[src/rtl/mux_sel_scanner.sv]
// Mux select sequencer: steps s1/s0 through channels 0..3 with a settle dwell,
// samples y on each channel and publishes the four samples as one word.
module mux_sel_scanner #(
   parameter int DWELL = 2
) (
   input  logic       clk,
   input  logic       rst_n,
   input  logic       start,
   input  logic       y,
   output logic       s1,
   output logic       s0,
   output logic       busy,
   output logic       done,
   output logic [3:0] word
);

   typedef enum logic [1:0] {
      ST_IDLE,
      ST_SETTLE,
      ST_SAMPLE,
      ST_DONE
   } state_t;

   localparam logic [7:0] LAST = 8'(DWELL - 1);

   state_t     state, state_n;
   logic [1:0] chan, chan_n;
   logic [7:0] cnt, cnt_n;
   logic [3:0] shadow, shadow_n;
   logic [3:0] word_n;
   logic [1:0] sel_n;
   logic       busy_n, done_n;

   always_comb begin
      state_n  = state;
      chan_n   = chan;
      cnt_n    = cnt;
      shadow_n = shadow;
      word_n   = word;
      unique case (state)
         ST_IDLE: begin
            if (start) begin
               state_n = ST_SETTLE;
               chan_n  = 2'd0;
               cnt_n   = 8'd0;
            end
         end
         ST_SETTLE: begin
            cnt_n = cnt + 8'd1;
            if (cnt == LAST)
               state_n = ST_SAMPLE;
         end
         ST_SAMPLE: begin
            shadow_n[chan] = y;
            if (chan == 2'd3) begin
               word_n  = {y, shadow[2:0]};
               state_n = ST_DONE;
            end else begin
               chan_n  = chan + 2'd1;
               cnt_n   = 8'd0;
               state_n = ST_SETTLE;
            end
         end
         ST_DONE: begin
            chan_n  = 2'd0;
            cnt_n   = 8'd0;
            state_n = start ? ST_SETTLE : ST_IDLE;
         end
         default: state_n = ST_IDLE;
      endcase
   end

   // Outputs are decoded from the next state so they leave flops directly.
   always_comb begin
      busy_n = (state_n == ST_SETTLE) || (state_n == ST_SAMPLE);
      done_n = (state_n == ST_DONE);
      sel_n  = busy_n ? chan_n : 2'd0;
   end

   always_ff @(posedge clk or negedge rst_n) begin
      if (!rst_n) begin
         state  <= ST_IDLE;
         chan   <= 2'd0;
         cnt    <= 8'd0;
         shadow <= 4'b0000;
         word   <= 4'b0000;
         s1     <= 1'b0;
         s0     <= 1'b0;
         busy   <= 1'b0;
         done   <= 1'b0;
      end else begin
         state  <= state_n;
         chan   <= chan_n;
         cnt    <= cnt_n;
         shadow <= shadow_n;
         word   <= word_n;
         s1     <= sel_n[1];
         s0     <= sel_n[0];
         busy   <= busy_n;
         done   <= done_n;
      end
   end

endmodule

[config.mk]
export PLATFORM = ihp-sg13g2
export DESIGN_NAME = mux_sel_scanner
export DESIGN_NICKNAME = d
export VERILOG_FILES = /design/src/rtl/mux_sel_scanner.sv
export SDC_FILE = /design/constraint.sdc
export NUM_CORES = 1
export LEC_CHECK = 0
export BUFFER_PORTS_ARGS = -buffer_cell sg13g2_buf_2
export CORE_ASPECT_RATIO = 1.2
export CORE_MARGIN = 18
export CORE_UTILIZATION = 35
export DETAILED_ROUTE_END_ITERATION = 7
export PLACE_DENSITY_LB_ADDON = 0.25
export RECOVER_POWER = 100
export SLEW_MARGIN = 20
export SYNTH_ARGS = -nofsm -noshare
export SYNTH_HDL_FRONTEND = slang
export SYNTH_SLANG_ARGS = --single-unit
export TNS_END_PERCENT = 100
[constraint.sdc]
create_clock -name clk -period 1.05 [get_ports clk]
set_input_delay 0.0525 -clock clk [delete_from_list [all_inputs] [get_ports clk]]
set_output_delay 0.0525 -clock clk [all_outputs]
set_load 0.02 [all_outputs]
==> results of run 1 <==
## where the power goes
part / switching [mW] / internal [mW] / total (mW)
Clock: 0.185 / 0.178 / 0.364
Combinational: 0.299 / 0.226 / 0.525
Sequential: 0.104 / 1.43 / 1.54
Total: 0.588 / 1.84 / 2.42
## layer usage
metal	global-route usage	routed length (um)
Metal5	0	0
Metal4	0.00198	152
Metal3	0.0576	1330
Metal2	0.0940	1470
## timing repair
action,CTS,global route
hold buffers,0,0
resized for setup,0,2
setup endpoints to repair,0,5
## cell type report
| class | count | area, um^2 | area share |
|---|---|---|---|
| flip-flops and latches | 23 | 1130 | 0.534 |
| multi-input cells | 69 | 724 | 0.343 |
| repair buffers | 21 | 158 | 0.0749 |
| clock buffers | 5 | 72.6 | 0.0344 |
| inverters | 4 | 21.8 | 0.0103 |
| clock inverters | 1 | 5.44 | 0.00258 |
## sequential cells by signal, summed over array words and instances (netlist names)
signal / flops
busy: 1
chan: 2
word: 4
state: 2
s1: 1
cnt: 8
done: 1
s0: 1
shadow: 3
## worst paths after layout
kind	endpoint	slack [ns]	cells past startpoint
setup / recovery	word[1]	0.09	3
hold / removal	word[3]	0.08	2
setup reg to reg	word[1]	0.09	3
hold reg to reg	cnt[7]	0.31	1
max in group asynchronous	chan[0]	0.63	2
min in group asynchronous	cnt[0]	0.15	1
## kinds of logic (layout without fill, tap and decap cells)
kind of cell           Yosys count  after routing  share of synthesized area
flip-flops                      23             23                      0.581
XOR/XNOR                         1              1                    0.00749
AND/OR/NAND/NOR                 36             36                      0.172
buffers and inverters            8             31                     0.0449
multiplexers                     7              7                     0.0655
AO/OA/AOI/OAI                   25             25                      0.128
## cells in the mapped netlist (2+ instances only)
library cell / instances / area share
sg13g2_mux2_1: 7 / 0.066
sg13g2_nand3_1: 6 / 0.028
sg13g2_inv_1: 4 / 0.011
sg13g2_nor2_1: 6 / 0.022
sg13g2_a21o_1: 4 / 0.026
sg13g2_dfrbpq_1: 23 / 0.58
sg13g2_o21ai_1: 13 / 0.061
sg13g2_buf_2: 2 / 0.0094
sg13g2_nand2_1: 6 / 0.022
sg13g2_buf_8: 2 / 0.024
sg13g2_nand3b_1: 3 / 0.020
sg13g2_and3_1: 2 / 0.013
sg13g2_a21oi_1: 6 / 0.028
sg13g2_nand2b_1: 3 / 0.014
sg13g2_nor3_1: 4 / 0.019
==> results_dict.tcl, run 1 <==
set metrics [dict create \
    final_cells 123 \
    nNetsFinal 128 \
    setup_ws_pre_cts_ns 0.0511 \
    finalWeightedCongestion 0.448 \
    critPathBufInv 0 \
    layout-drive-gt1-share 0.0894 \
    remaining_drc_errors 0 \
    number_of_h_tree_levels 2 \
    cpMaxStageDelayCell "sg13g2_dfrbpq_1" \
    mostFrequentLayoutCells "23 x sg13g2_dfrbpq_1, 18 x sg13g2_buf_1, 13 x sg13g2_o21ai_1" \
    critPathLaunch "state[1]" \
    critical_path.startpoint_type "flip-flop" \
    crit-reg2reg-launch "state[1]" \
    route.detailed.wl_per_inst_um 24.0 \
    critPathTopFamily "simple AND/OR/NAND/NOR gates" \
    period_share 0.918 \
    root_buffer "sg13g2_buf_4" \
    initial_core_util 0.361 \
    numPortBuffers 11 \
    worst_setup_hold_path_clk_slew_ns 0.04 \
    grt_util_all_layers 0.0372 \
    n_fill_cell 338 \
    dp_hpwl_mm 2.24 \
    n_antenna_cell 0 \
    first_global_vias 818 \
    post_synth.cell_area_avg_um2 19.4 \
    final.setup.worst_slack_ns 0.0865 \
    ys_seq_area_frac 0.581 \
    die_width_um 104 \
    p_leak_nw 212 \
    drv_fanout 0 \
    finish.utilization 0.392 \
    die-height_um 118 \
    drtAntennaViolNets 0 \
    clock_tree_from_tritoncts "built" \
    antenna_found_initial 0 \
    fin_tns_setup_ns 0 \
    maxCapViolations 0 \
    worst-slew-pin-transition_ns 0.205 \
    area_delta_synth_final_pct 8.80 \
    cpPeakStageDelay_ns 0.25 \
    syn_area_um2 1940 \
    tritoncts_sinks 23 \
    timing_worst_setup_path_type "reg2reg" \
    fp.coreArea_um2 5370 \
    ys_ff_latch 23 \
    timing.critical_path.required_ns 1.12 \
    period_minus_slack_ns 0.964 \
    layout_commonest_cell "sg13g2_dfrbpq_1" \
    critPathCaptureType "flip-flop" \
    non_filler_cell_area_final_um2 2110 \
    routed-via-count 806 \
    total_wirelength_mm 2.95 \
    final_hold_viol_count 0 \
    crit_path_cell_trace "nor2b_2 > and3_2 > mux2_1" \
    grt_first_pass_wirelength_mm 4.87 \
    relative_max_transition_margin 0.918 \
    finalPower_mw 2.42 \
    clk_skew_ns 0.00382 \
    holdWs_ns 0.0804 \
    dpl-instance-area_um2 2040 \
    global_route.overflow_total 0 \
    io_pins 12 \
    synth_nets 104 \
    number_of_unique_standard_cell_types_used_by_synthesis 24 \
    fmax_ghz 1.04 \
    largest_net_degree_at_the_start_of_global_routing 9 \
    ys_warn_count 1 \
    critPathMaxFanout 8 \
    well_tap_count 0 \
    run_status "finished clean" \
    floorplan.rows 21 \
    die-area_um2 12200 \
    maxSlewViolCount 0 \
    yosys_most_used_dff "sg13g2_dfrbpq_1" \
    crit_arrival_ns 1.04 \
    rsz0062_at_grt "false" \
    worst_skew_pair.late_latency_ns 0.19 \
    min-delay-path-class "in2reg" \
    numPlacedInstances 117 \
    avgViaCountPerCell 6.55 \
    hold_path_startpoint "y" \
    peakVddDrop_mv 9.39 \
    numCtsBuffers 5 \
    cts_post_setup_buffers_inserted 0 \
    setup_violations 0 \
    cts_max_path_buffers 2 \
    firstDrtPassIters 4 \
    powerDensity_nw_per_um2 1150 \
    drtIter0Drc 80 \
    post_synth_inst_count 100 \
]
Note: power is estimated with default switching activity, not from simulation.
==> run 2: changes to the inputs <==
--- a/config.mk
+++ b/config.mk
@@ -10,8 +10,7 @@
 export CORE_MARGIN = 18
 export CORE_UTILIZATION = 35
 export DETAILED_ROUTE_END_ITERATION = 7
-export PLACE_DENSITY_LB_ADDON = 0.25
-export RECOVER_POWER = 100
+export PLACE_DENSITY = 0.51
 export SLEW_MARGIN = 20
 export SYNTH_ARGS = -nofsm -noshare
 export SYNTH_HDL_FRONTEND = slang
==> run 2 against run 1 <==
  * Count of clock-buffer cells in the layout unchanged
  * Critical path depth increased by 2
  * Worst setup slack got worse by 0.024 ns
  * Sequential cell count unchanged
  * Power increased by 1.6%
  * Cell area increased by 0.60%
  * Core utilization increased by 0.24 points
  * Combinational power increased by 7.4%
  * Highest routed layer unchanged
==> results_dict.tcl, run 2 (synthesis gave the netlist of run 1 again) <==
set metrics [dict create \
    finalPower_mw 2.46 \
    cts_post_setup_buffers_inserted 0 \
    p_leak_nw 213 \
    fp.coreArea_um2 5370 \
    mostFrequentLayoutCells "23 x sg13g2_dfrbpq_1, 13 x sg13g2_o21ai_1, 11 x sg13g2_buf_2" \
    number_of_h_tree_levels 2 \
    relative_max_transition_margin 0.913 \
    powerDensity_nw_per_um2 1160 \
    critPathBufInv 1 \
    comb_power_share 0.229 \
    worst_r2r_endpoint "cnt[3]" \
    die_width_um 104 \
    critPathCaptureType "flip-flop" \
    timing.hold.worst_endpoint "shadow[1]" \
    period_share 0.941 \
    final.setup.worst_slack_ns 0.0622 \
    cpMostUsedCell "sg13g2_a21o_1" \
    initial_core_util 0.361 \
    clk_skew_ns 0.00476 \
    critPathLaunch "state[1]" \
    p_switching_mw 0.588 \
    maxSlewViolCount 0 \
    layout-drive-gt1-share 0.167 \
    drv_fanout 0 \
    route.detailed.wl_per_inst_um 24.2 \
    worst-slew-pin-transition_ns 0.219 \
    cpMaxStageDelayCell "sg13g2_dfrbpq_1" \
    total_wirelength_mm 2.90 \
    area_delta_synth_final_pct 9.46 \
    global_route.overflow_total 0 \
    final_hold_viol_count 0 \
    min_delay_path_depth 2 \
    antenna_found_initial 0 \
    dp_hpwl_mm 2.19 \
    root_buffer "sg13g2_buf_4" \
    n_fill_cell 333 \
    peakVddDrop_mv 8.86 \
    largest_net_degree_at_the_start_of_global_routing 9 \
    drtIter0Drc 45 \
    worst-r2r-setup-slack_ns 0.06 \
    cts_max_path_buffers 2 \
    drtAntennaViolNets 0 \
    die-height_um 118 \
    timing.critical_path.required_ns 1.13 \
    nNetsFinal 125 \
    crit-reg2reg-launch "state[1]" \
    largest-register "cnt" \
    tritoncts_sinks 23 \
    fmax_ghz 1.01 \
    crit_arrival_ns 1.07 \
    hold_path_startpoint "y" \
    min-delay-path-class "in2reg" \
    grt_util_all_layers 0.0362 \
    layout_commonest_cell "sg13g2_dfrbpq_1" \
    worst_skew_pair.late_latency_ns 0.19 \
    run_status "finished clean" \
    worst_setup_hold_path_clk_slew_ns 0.04 \
    numPlacedInstances 114 \
    power.sequential.fraction 0.624 \
    switching_fraction_of_total_power 0.239 \
    intPower_mw 1.87 \
    remaining_drc_errors 0 \
    finalWeightedCongestion 0.448 \
    well_tap_count 0 \
    layout_top_registers "cnt: 8 flops, word: 4 flops, shadow: 3 flops" \
    avgViaCountPerCell 6.52 \
    grt_first_pass_wirelength_mm 4.72 \
    max_ffs_per_register 8 \
    first_global_vias 779 \
    period_minus_slack_ns 0.988 \
    critPathTopFamily "compound AO/OA/AOI/OAI gates" \
    die-area_um2 12200 \
    cpPeakStageDelay_ns 0.22 \
    clock_tree_from_tritoncts "built" \
    firstDrtPassIters 4 \
    setup_ws_pre_cts_ns 0.0863 \
    floorplan.rows 21 \
    io_pins 12 \
    crit_path_cell_trace "buf_1 > nand3_1 > a21oi_2 > a21o_1 > a21o_1" \
    n_antenna_cell 0 \
    critical_path.startpoint_type "flip-flop" \
    clock_power_share 0.147 \
    numPortBuffers 11 \
    final_cells 120 \
    setup_violations 0 \
    routed-via-count 782 \
    rsz0062_at_grt "true" \
    timing_worst_setup_path_type "reg2reg" \
    maxCapViolations 0 \
    register_to_register_path_depth 5 \
    ctsHoldBuffers 0 \
    numCtsBuffers 5 \
    critPathMaxFanout 8 \
]
==> run 2: timing repair <==
item | 4_1_cts | 5_1_grt
hold endpoints to repair | 0 | 0
setup endpoints to repair | 0 | 2
gates resized for setup | 0 | 1
==> run 2: power groups by stage <==
stage          Combinational (mW)  Clock, mW  Sequential, mW
2_1_floorplan               0.349          0            1.56
3_3_place_gp                0.559          0            1.55
3_5_place_dp                0.556          0            1.55
4_1_cts                     0.561      0.375            1.54
5_1_grt                     0.632      0.417            1.55
6_report                    0.564      0.361            1.54
==> run 2: cell type report <==
| type | instances | area (um^2) | share of cell area |
|---|---|---|---|
| Timing Repair Buffer | 18 | 167 | 0.0787 |
| Inverter | 4 | 21.8 | 0.0103 |
| Clock buffer | 5 | 72.6 | 0.0342 |
| Clock inverter | 1 | 5.44 | 0.00257 |
| Multi-Input combinational cell | 69 | 728 | 0.343 |
| Sequential cell | 23 | 1130 | 0.531 |
==> run 2: worst max-delay path by stage <==
| stage | end | slack (ns) | depth (start not counted) |
|---|---|---|---|
| 2_1_floorplan | word[0] | 0.18 | 4 |
| 3_3_place_gp | state[1] | 0.06 | 4 |
| 3_5_place_dp | state[1] | 0.09 | 4 |
| 4_1_cts | state[1] | 0.06 | 5 |
| 5_1_grt | cnt[3] | -0.004 | 5 |
| 6_report | cnt[3] | 0.06 | 5 |
==> run 2: through the flow <==
stage | util | hold WS [ns] | area [um^2] | TNS (ns)
finish | 0.395 | 0.0784 | 2120 | 0
global route | 0.395 | 0.0731 | 2120 | -0.00432
CTS | 0.394 | 0.0758 | 2120 | 0
detailed placement | 0.380 | 0.280 | 2040 | 0
global placement | 0.380 | 0.278 | 2040 | 0
floorplan | - | 0.150 | 1940 | 0
==> run 2: layer usage <==
metal   wire [um]  GRT usage  part of all wire  vias to the layer above
Metal1          -          -                 -                      412
Metal4         26          0            0.0090                        0
Metal3       1220     0.0507              0.42                        7
Metal2       1650      0.100              0.57                      363
Metal5          0          0                 0                        -
==> run 2: worst register-to-register path: cells and delay by family (launching register included) <==
family / cells / stage delay, ns
AOI/OAI and AO/OA: 3 / 0.43
buffers and inverters: 1 / 0.12
DFF: 1 / 0.22
and+or+nand+nor: 1 / 0.11
==> run 3: changes to the inputs <==
--- a/config.mk
+++ b/config.mk
@@ -10,7 +10,9 @@
 export CORE_MARGIN = 18
 export CORE_UTILIZATION = 35
 export DETAILED_ROUTE_END_ITERATION = 7
+export MAX_ROUTING_LAYER = Metal4
 export PLACE_DENSITY = 0.51
+export RECOVER_POWER = 100
 export SLEW_MARGIN = 20
 export SYNTH_ARGS = -nofsm -noshare
 export SYNTH_HDL_FRONTEND = slang
==> run 3 against run 2 <==
  * Die area is the same
  * Sequential cell count stayed put
  * Count of clock-buffer cells in the layout stayed put
  * Sequential power barely moved
  * Register-to-register slack hardly changed
  * First-iteration DRC count up 16%
==> results_dict.tcl, run 3 (synthesis gave the netlist of run 1 again) <==
set metrics [dict create \
    largest_net_degree_at_the_start_of_global_routing 9 \
    crit-reg2reg-launch "state[1]" \
    total_wirelength_mm 2.90 \
    multi_input_comb_area_um2 728 \
    fmax_ghz 1.02 \
    maxCapViolations 0 \
    clk_skew_ns 0.00426 \
    antenna_found_initial 0 \
    dp_hpwl_mm 2.19 \
    period_share 0.935 \
    largest-register "cnt" \
    layout_top_registers "cnt: 8 flops, word: 4 flops, shadow: 3 flops" \
    relative_max_transition_margin 0.913 \
    tritoncts_sinks 23 \
    cts_max_path_buffers 2 \
    mostFrequentLayoutCells "23 x sg13g2_dfrbpq_1, 15 x sg13g2_buf_1, 13 x sg13g2_o21ai_1" \
    metal3WireLength_mm 1.21 \
    final_hold_viol_count 0 \
    drtIter0Drc 52 \
    drtAntennaViolNets 0 \
    intPower_mw 1.87 \
    ctsHoldBuffers 0 \
    fp.coreArea_um2 5370 \
    n_fill_cell 337 \
    avgViaCountPerCell 6.58 \
    die-height_um 118 \
    cts_post_setup_buffers_inserted 0 \
    peakVddDrop_mv 8.85 \
    switching_fraction_of_total_power 0.239 \
    drv_fanout 0 \
    critical_path.startpoint_type "flip-flop" \
    period_minus_slack_ns 0.982 \
    well_tap_count 0 \
    timing.hold.worst_endpoint "shadow[1]" \
    routed-via-count 789 \
    register_to_register_path_depth 5 \
    clock_tree_from_tritoncts "built" \
    rsz0062_at_grt "true" \
    io_pins 12 \
    p_leak_nw 213 \
    clock_power_share 0.148 \
    nNetsFinal 125 \
    critPathLaunch "state[1]" \
    worst-r2r-setup-slack_ns 0.07 \
    crit_arrival_ns 1.06 \
    max_ffs_per_register 8 \
    min-delay-path-class "in2reg" \
    initial_core_util 0.361 \
    grt_util_all_layers 0.0509 \
    grt_first_pass_wirelength_mm 4.75 \
    firstDrtPassIters 4 \
    final.setup.worst_slack_ns 0.0683 \
    critPathMaxFanout 8 \
    first_global_vias 786 \
    finalPower_mw 2.45 \
    ctsResizeCount 0 \
    worst_skew_pair.late_latency_ns 0.19 \
    setup_violations 0 \
    numPortBuffers 11 \
    floorplan.rows 21 \
    hold_path_startpoint "y" \
    numCtsBuffers 5 \
    layout_commonest_cell "sg13g2_dfrbpq_1" \
    dr_wl_metal4_um 26 \
    setup_ws_pre_cts_ns 0.0863 \
    route.layer.metal2.wl_mm 1.66 \
    powerDensity_nw_per_um2 1170 \
    timing_worst_setup_path_type "reg2reg" \
    layout-drive-gt1-share 0.0917 \
    number_of_h_tree_levels 2 \
    finalWeightedCongestion 0.549 \
    critPathCaptureType "flip-flop" \
    worst-slew-pin-transition_ns 0.219 \
    maxSlewViolCount 0 \
    p_switching_mw 0.588 \
    remaining_drc_errors 0 \
    route.detailed.wl_per_inst_um 24.1 \
    worst_r2r_endpoint "cnt[3]" \
    die_width_um 104 \
    timing.critical_path.required_ns 1.13 \
    power.sequential.fraction 0.625 \
    die-area_um2 12200 \
    min_delay_path_depth 2 \
    global_route.overflow_total 0 \
    comb_power_share 0.227 \
    worst_setup_hold_path_clk_slew_ns 0.04 \
    root_buffer "sg13g2_buf_4" \
    run_status "finished clean" \
    final-seq-area_um2 1130 \
    n_antenna_cell 0 \
    area_delta_synth_final_pct 8.61 \
]
[run 3: worst max path at each step]
stage	endpoint	slack, ns	cells past startpoint
6_report	cnt[3]	0.07	5
5_1_grt	cnt[3]	-0.003	5
4_1_cts	state[1]	0.06	5
3_5_place_dp	state[1]	0.09	4
3_3_place_gp	state[1]	0.06	4
2_1_floorplan	word[0]	0.18	4
[run 3: power by group through the flow]
stage	clock (mW)	sequential [mW]	combinational (mW)
5_1_grt	0.421	1.55	0.625
2_1_floorplan	0	1.56	0.349
6_report	0.363	1.53	0.557
4_1_cts	0.375	1.54	0.561
3_3_place_gp	0	1.55	0.559
3_5_place_dp	0	1.55	0.556
[run 3: area by class of cell]
cell class,count,share of cell area
sequential,23,0.535
multi-input combinational,69,0.346
timing repair buffer,18,0.0716
clock buffer,5,0.0345
inverter,4,0.0103
clock inverter,1,0.00259
[run 3: metrics by stage]
step,instances,TNS (ns),hold WS (ns),cell area (um^2),util
final,120,0,0.0777,2100,0.392
after global routing,120,-0.00347,0.0703,2100,0.392
after CTS,120,0,0.0758,2120,0.394
after detailed placement,114,0,0.280,2040,0.380
after global placement,114,0,0.278,2040,0.380
after floorplan,100,0,0.150,1940,-
[run 3: metal layers]
metal,global-route usage,up-vias,share of wire
Metal1,-,412,-
Metal2,0.102,370,0.57
Metal3,0.0507,7,0.42
Metal4,0,0,0.0090
Metal5,-,-,0
[run 3: worst max-delay path: stages, from the launching register on]
cell and delay (ns):
sg13g2_dfrbpq_1 0.22, sg13g2_buf_1 0.12, sg13g2_nand3_1 0.11, sg13g2_a21oi_2 0.20, sg13g2_a21o_1 0.12, sg13g2_a21o_1 0.10
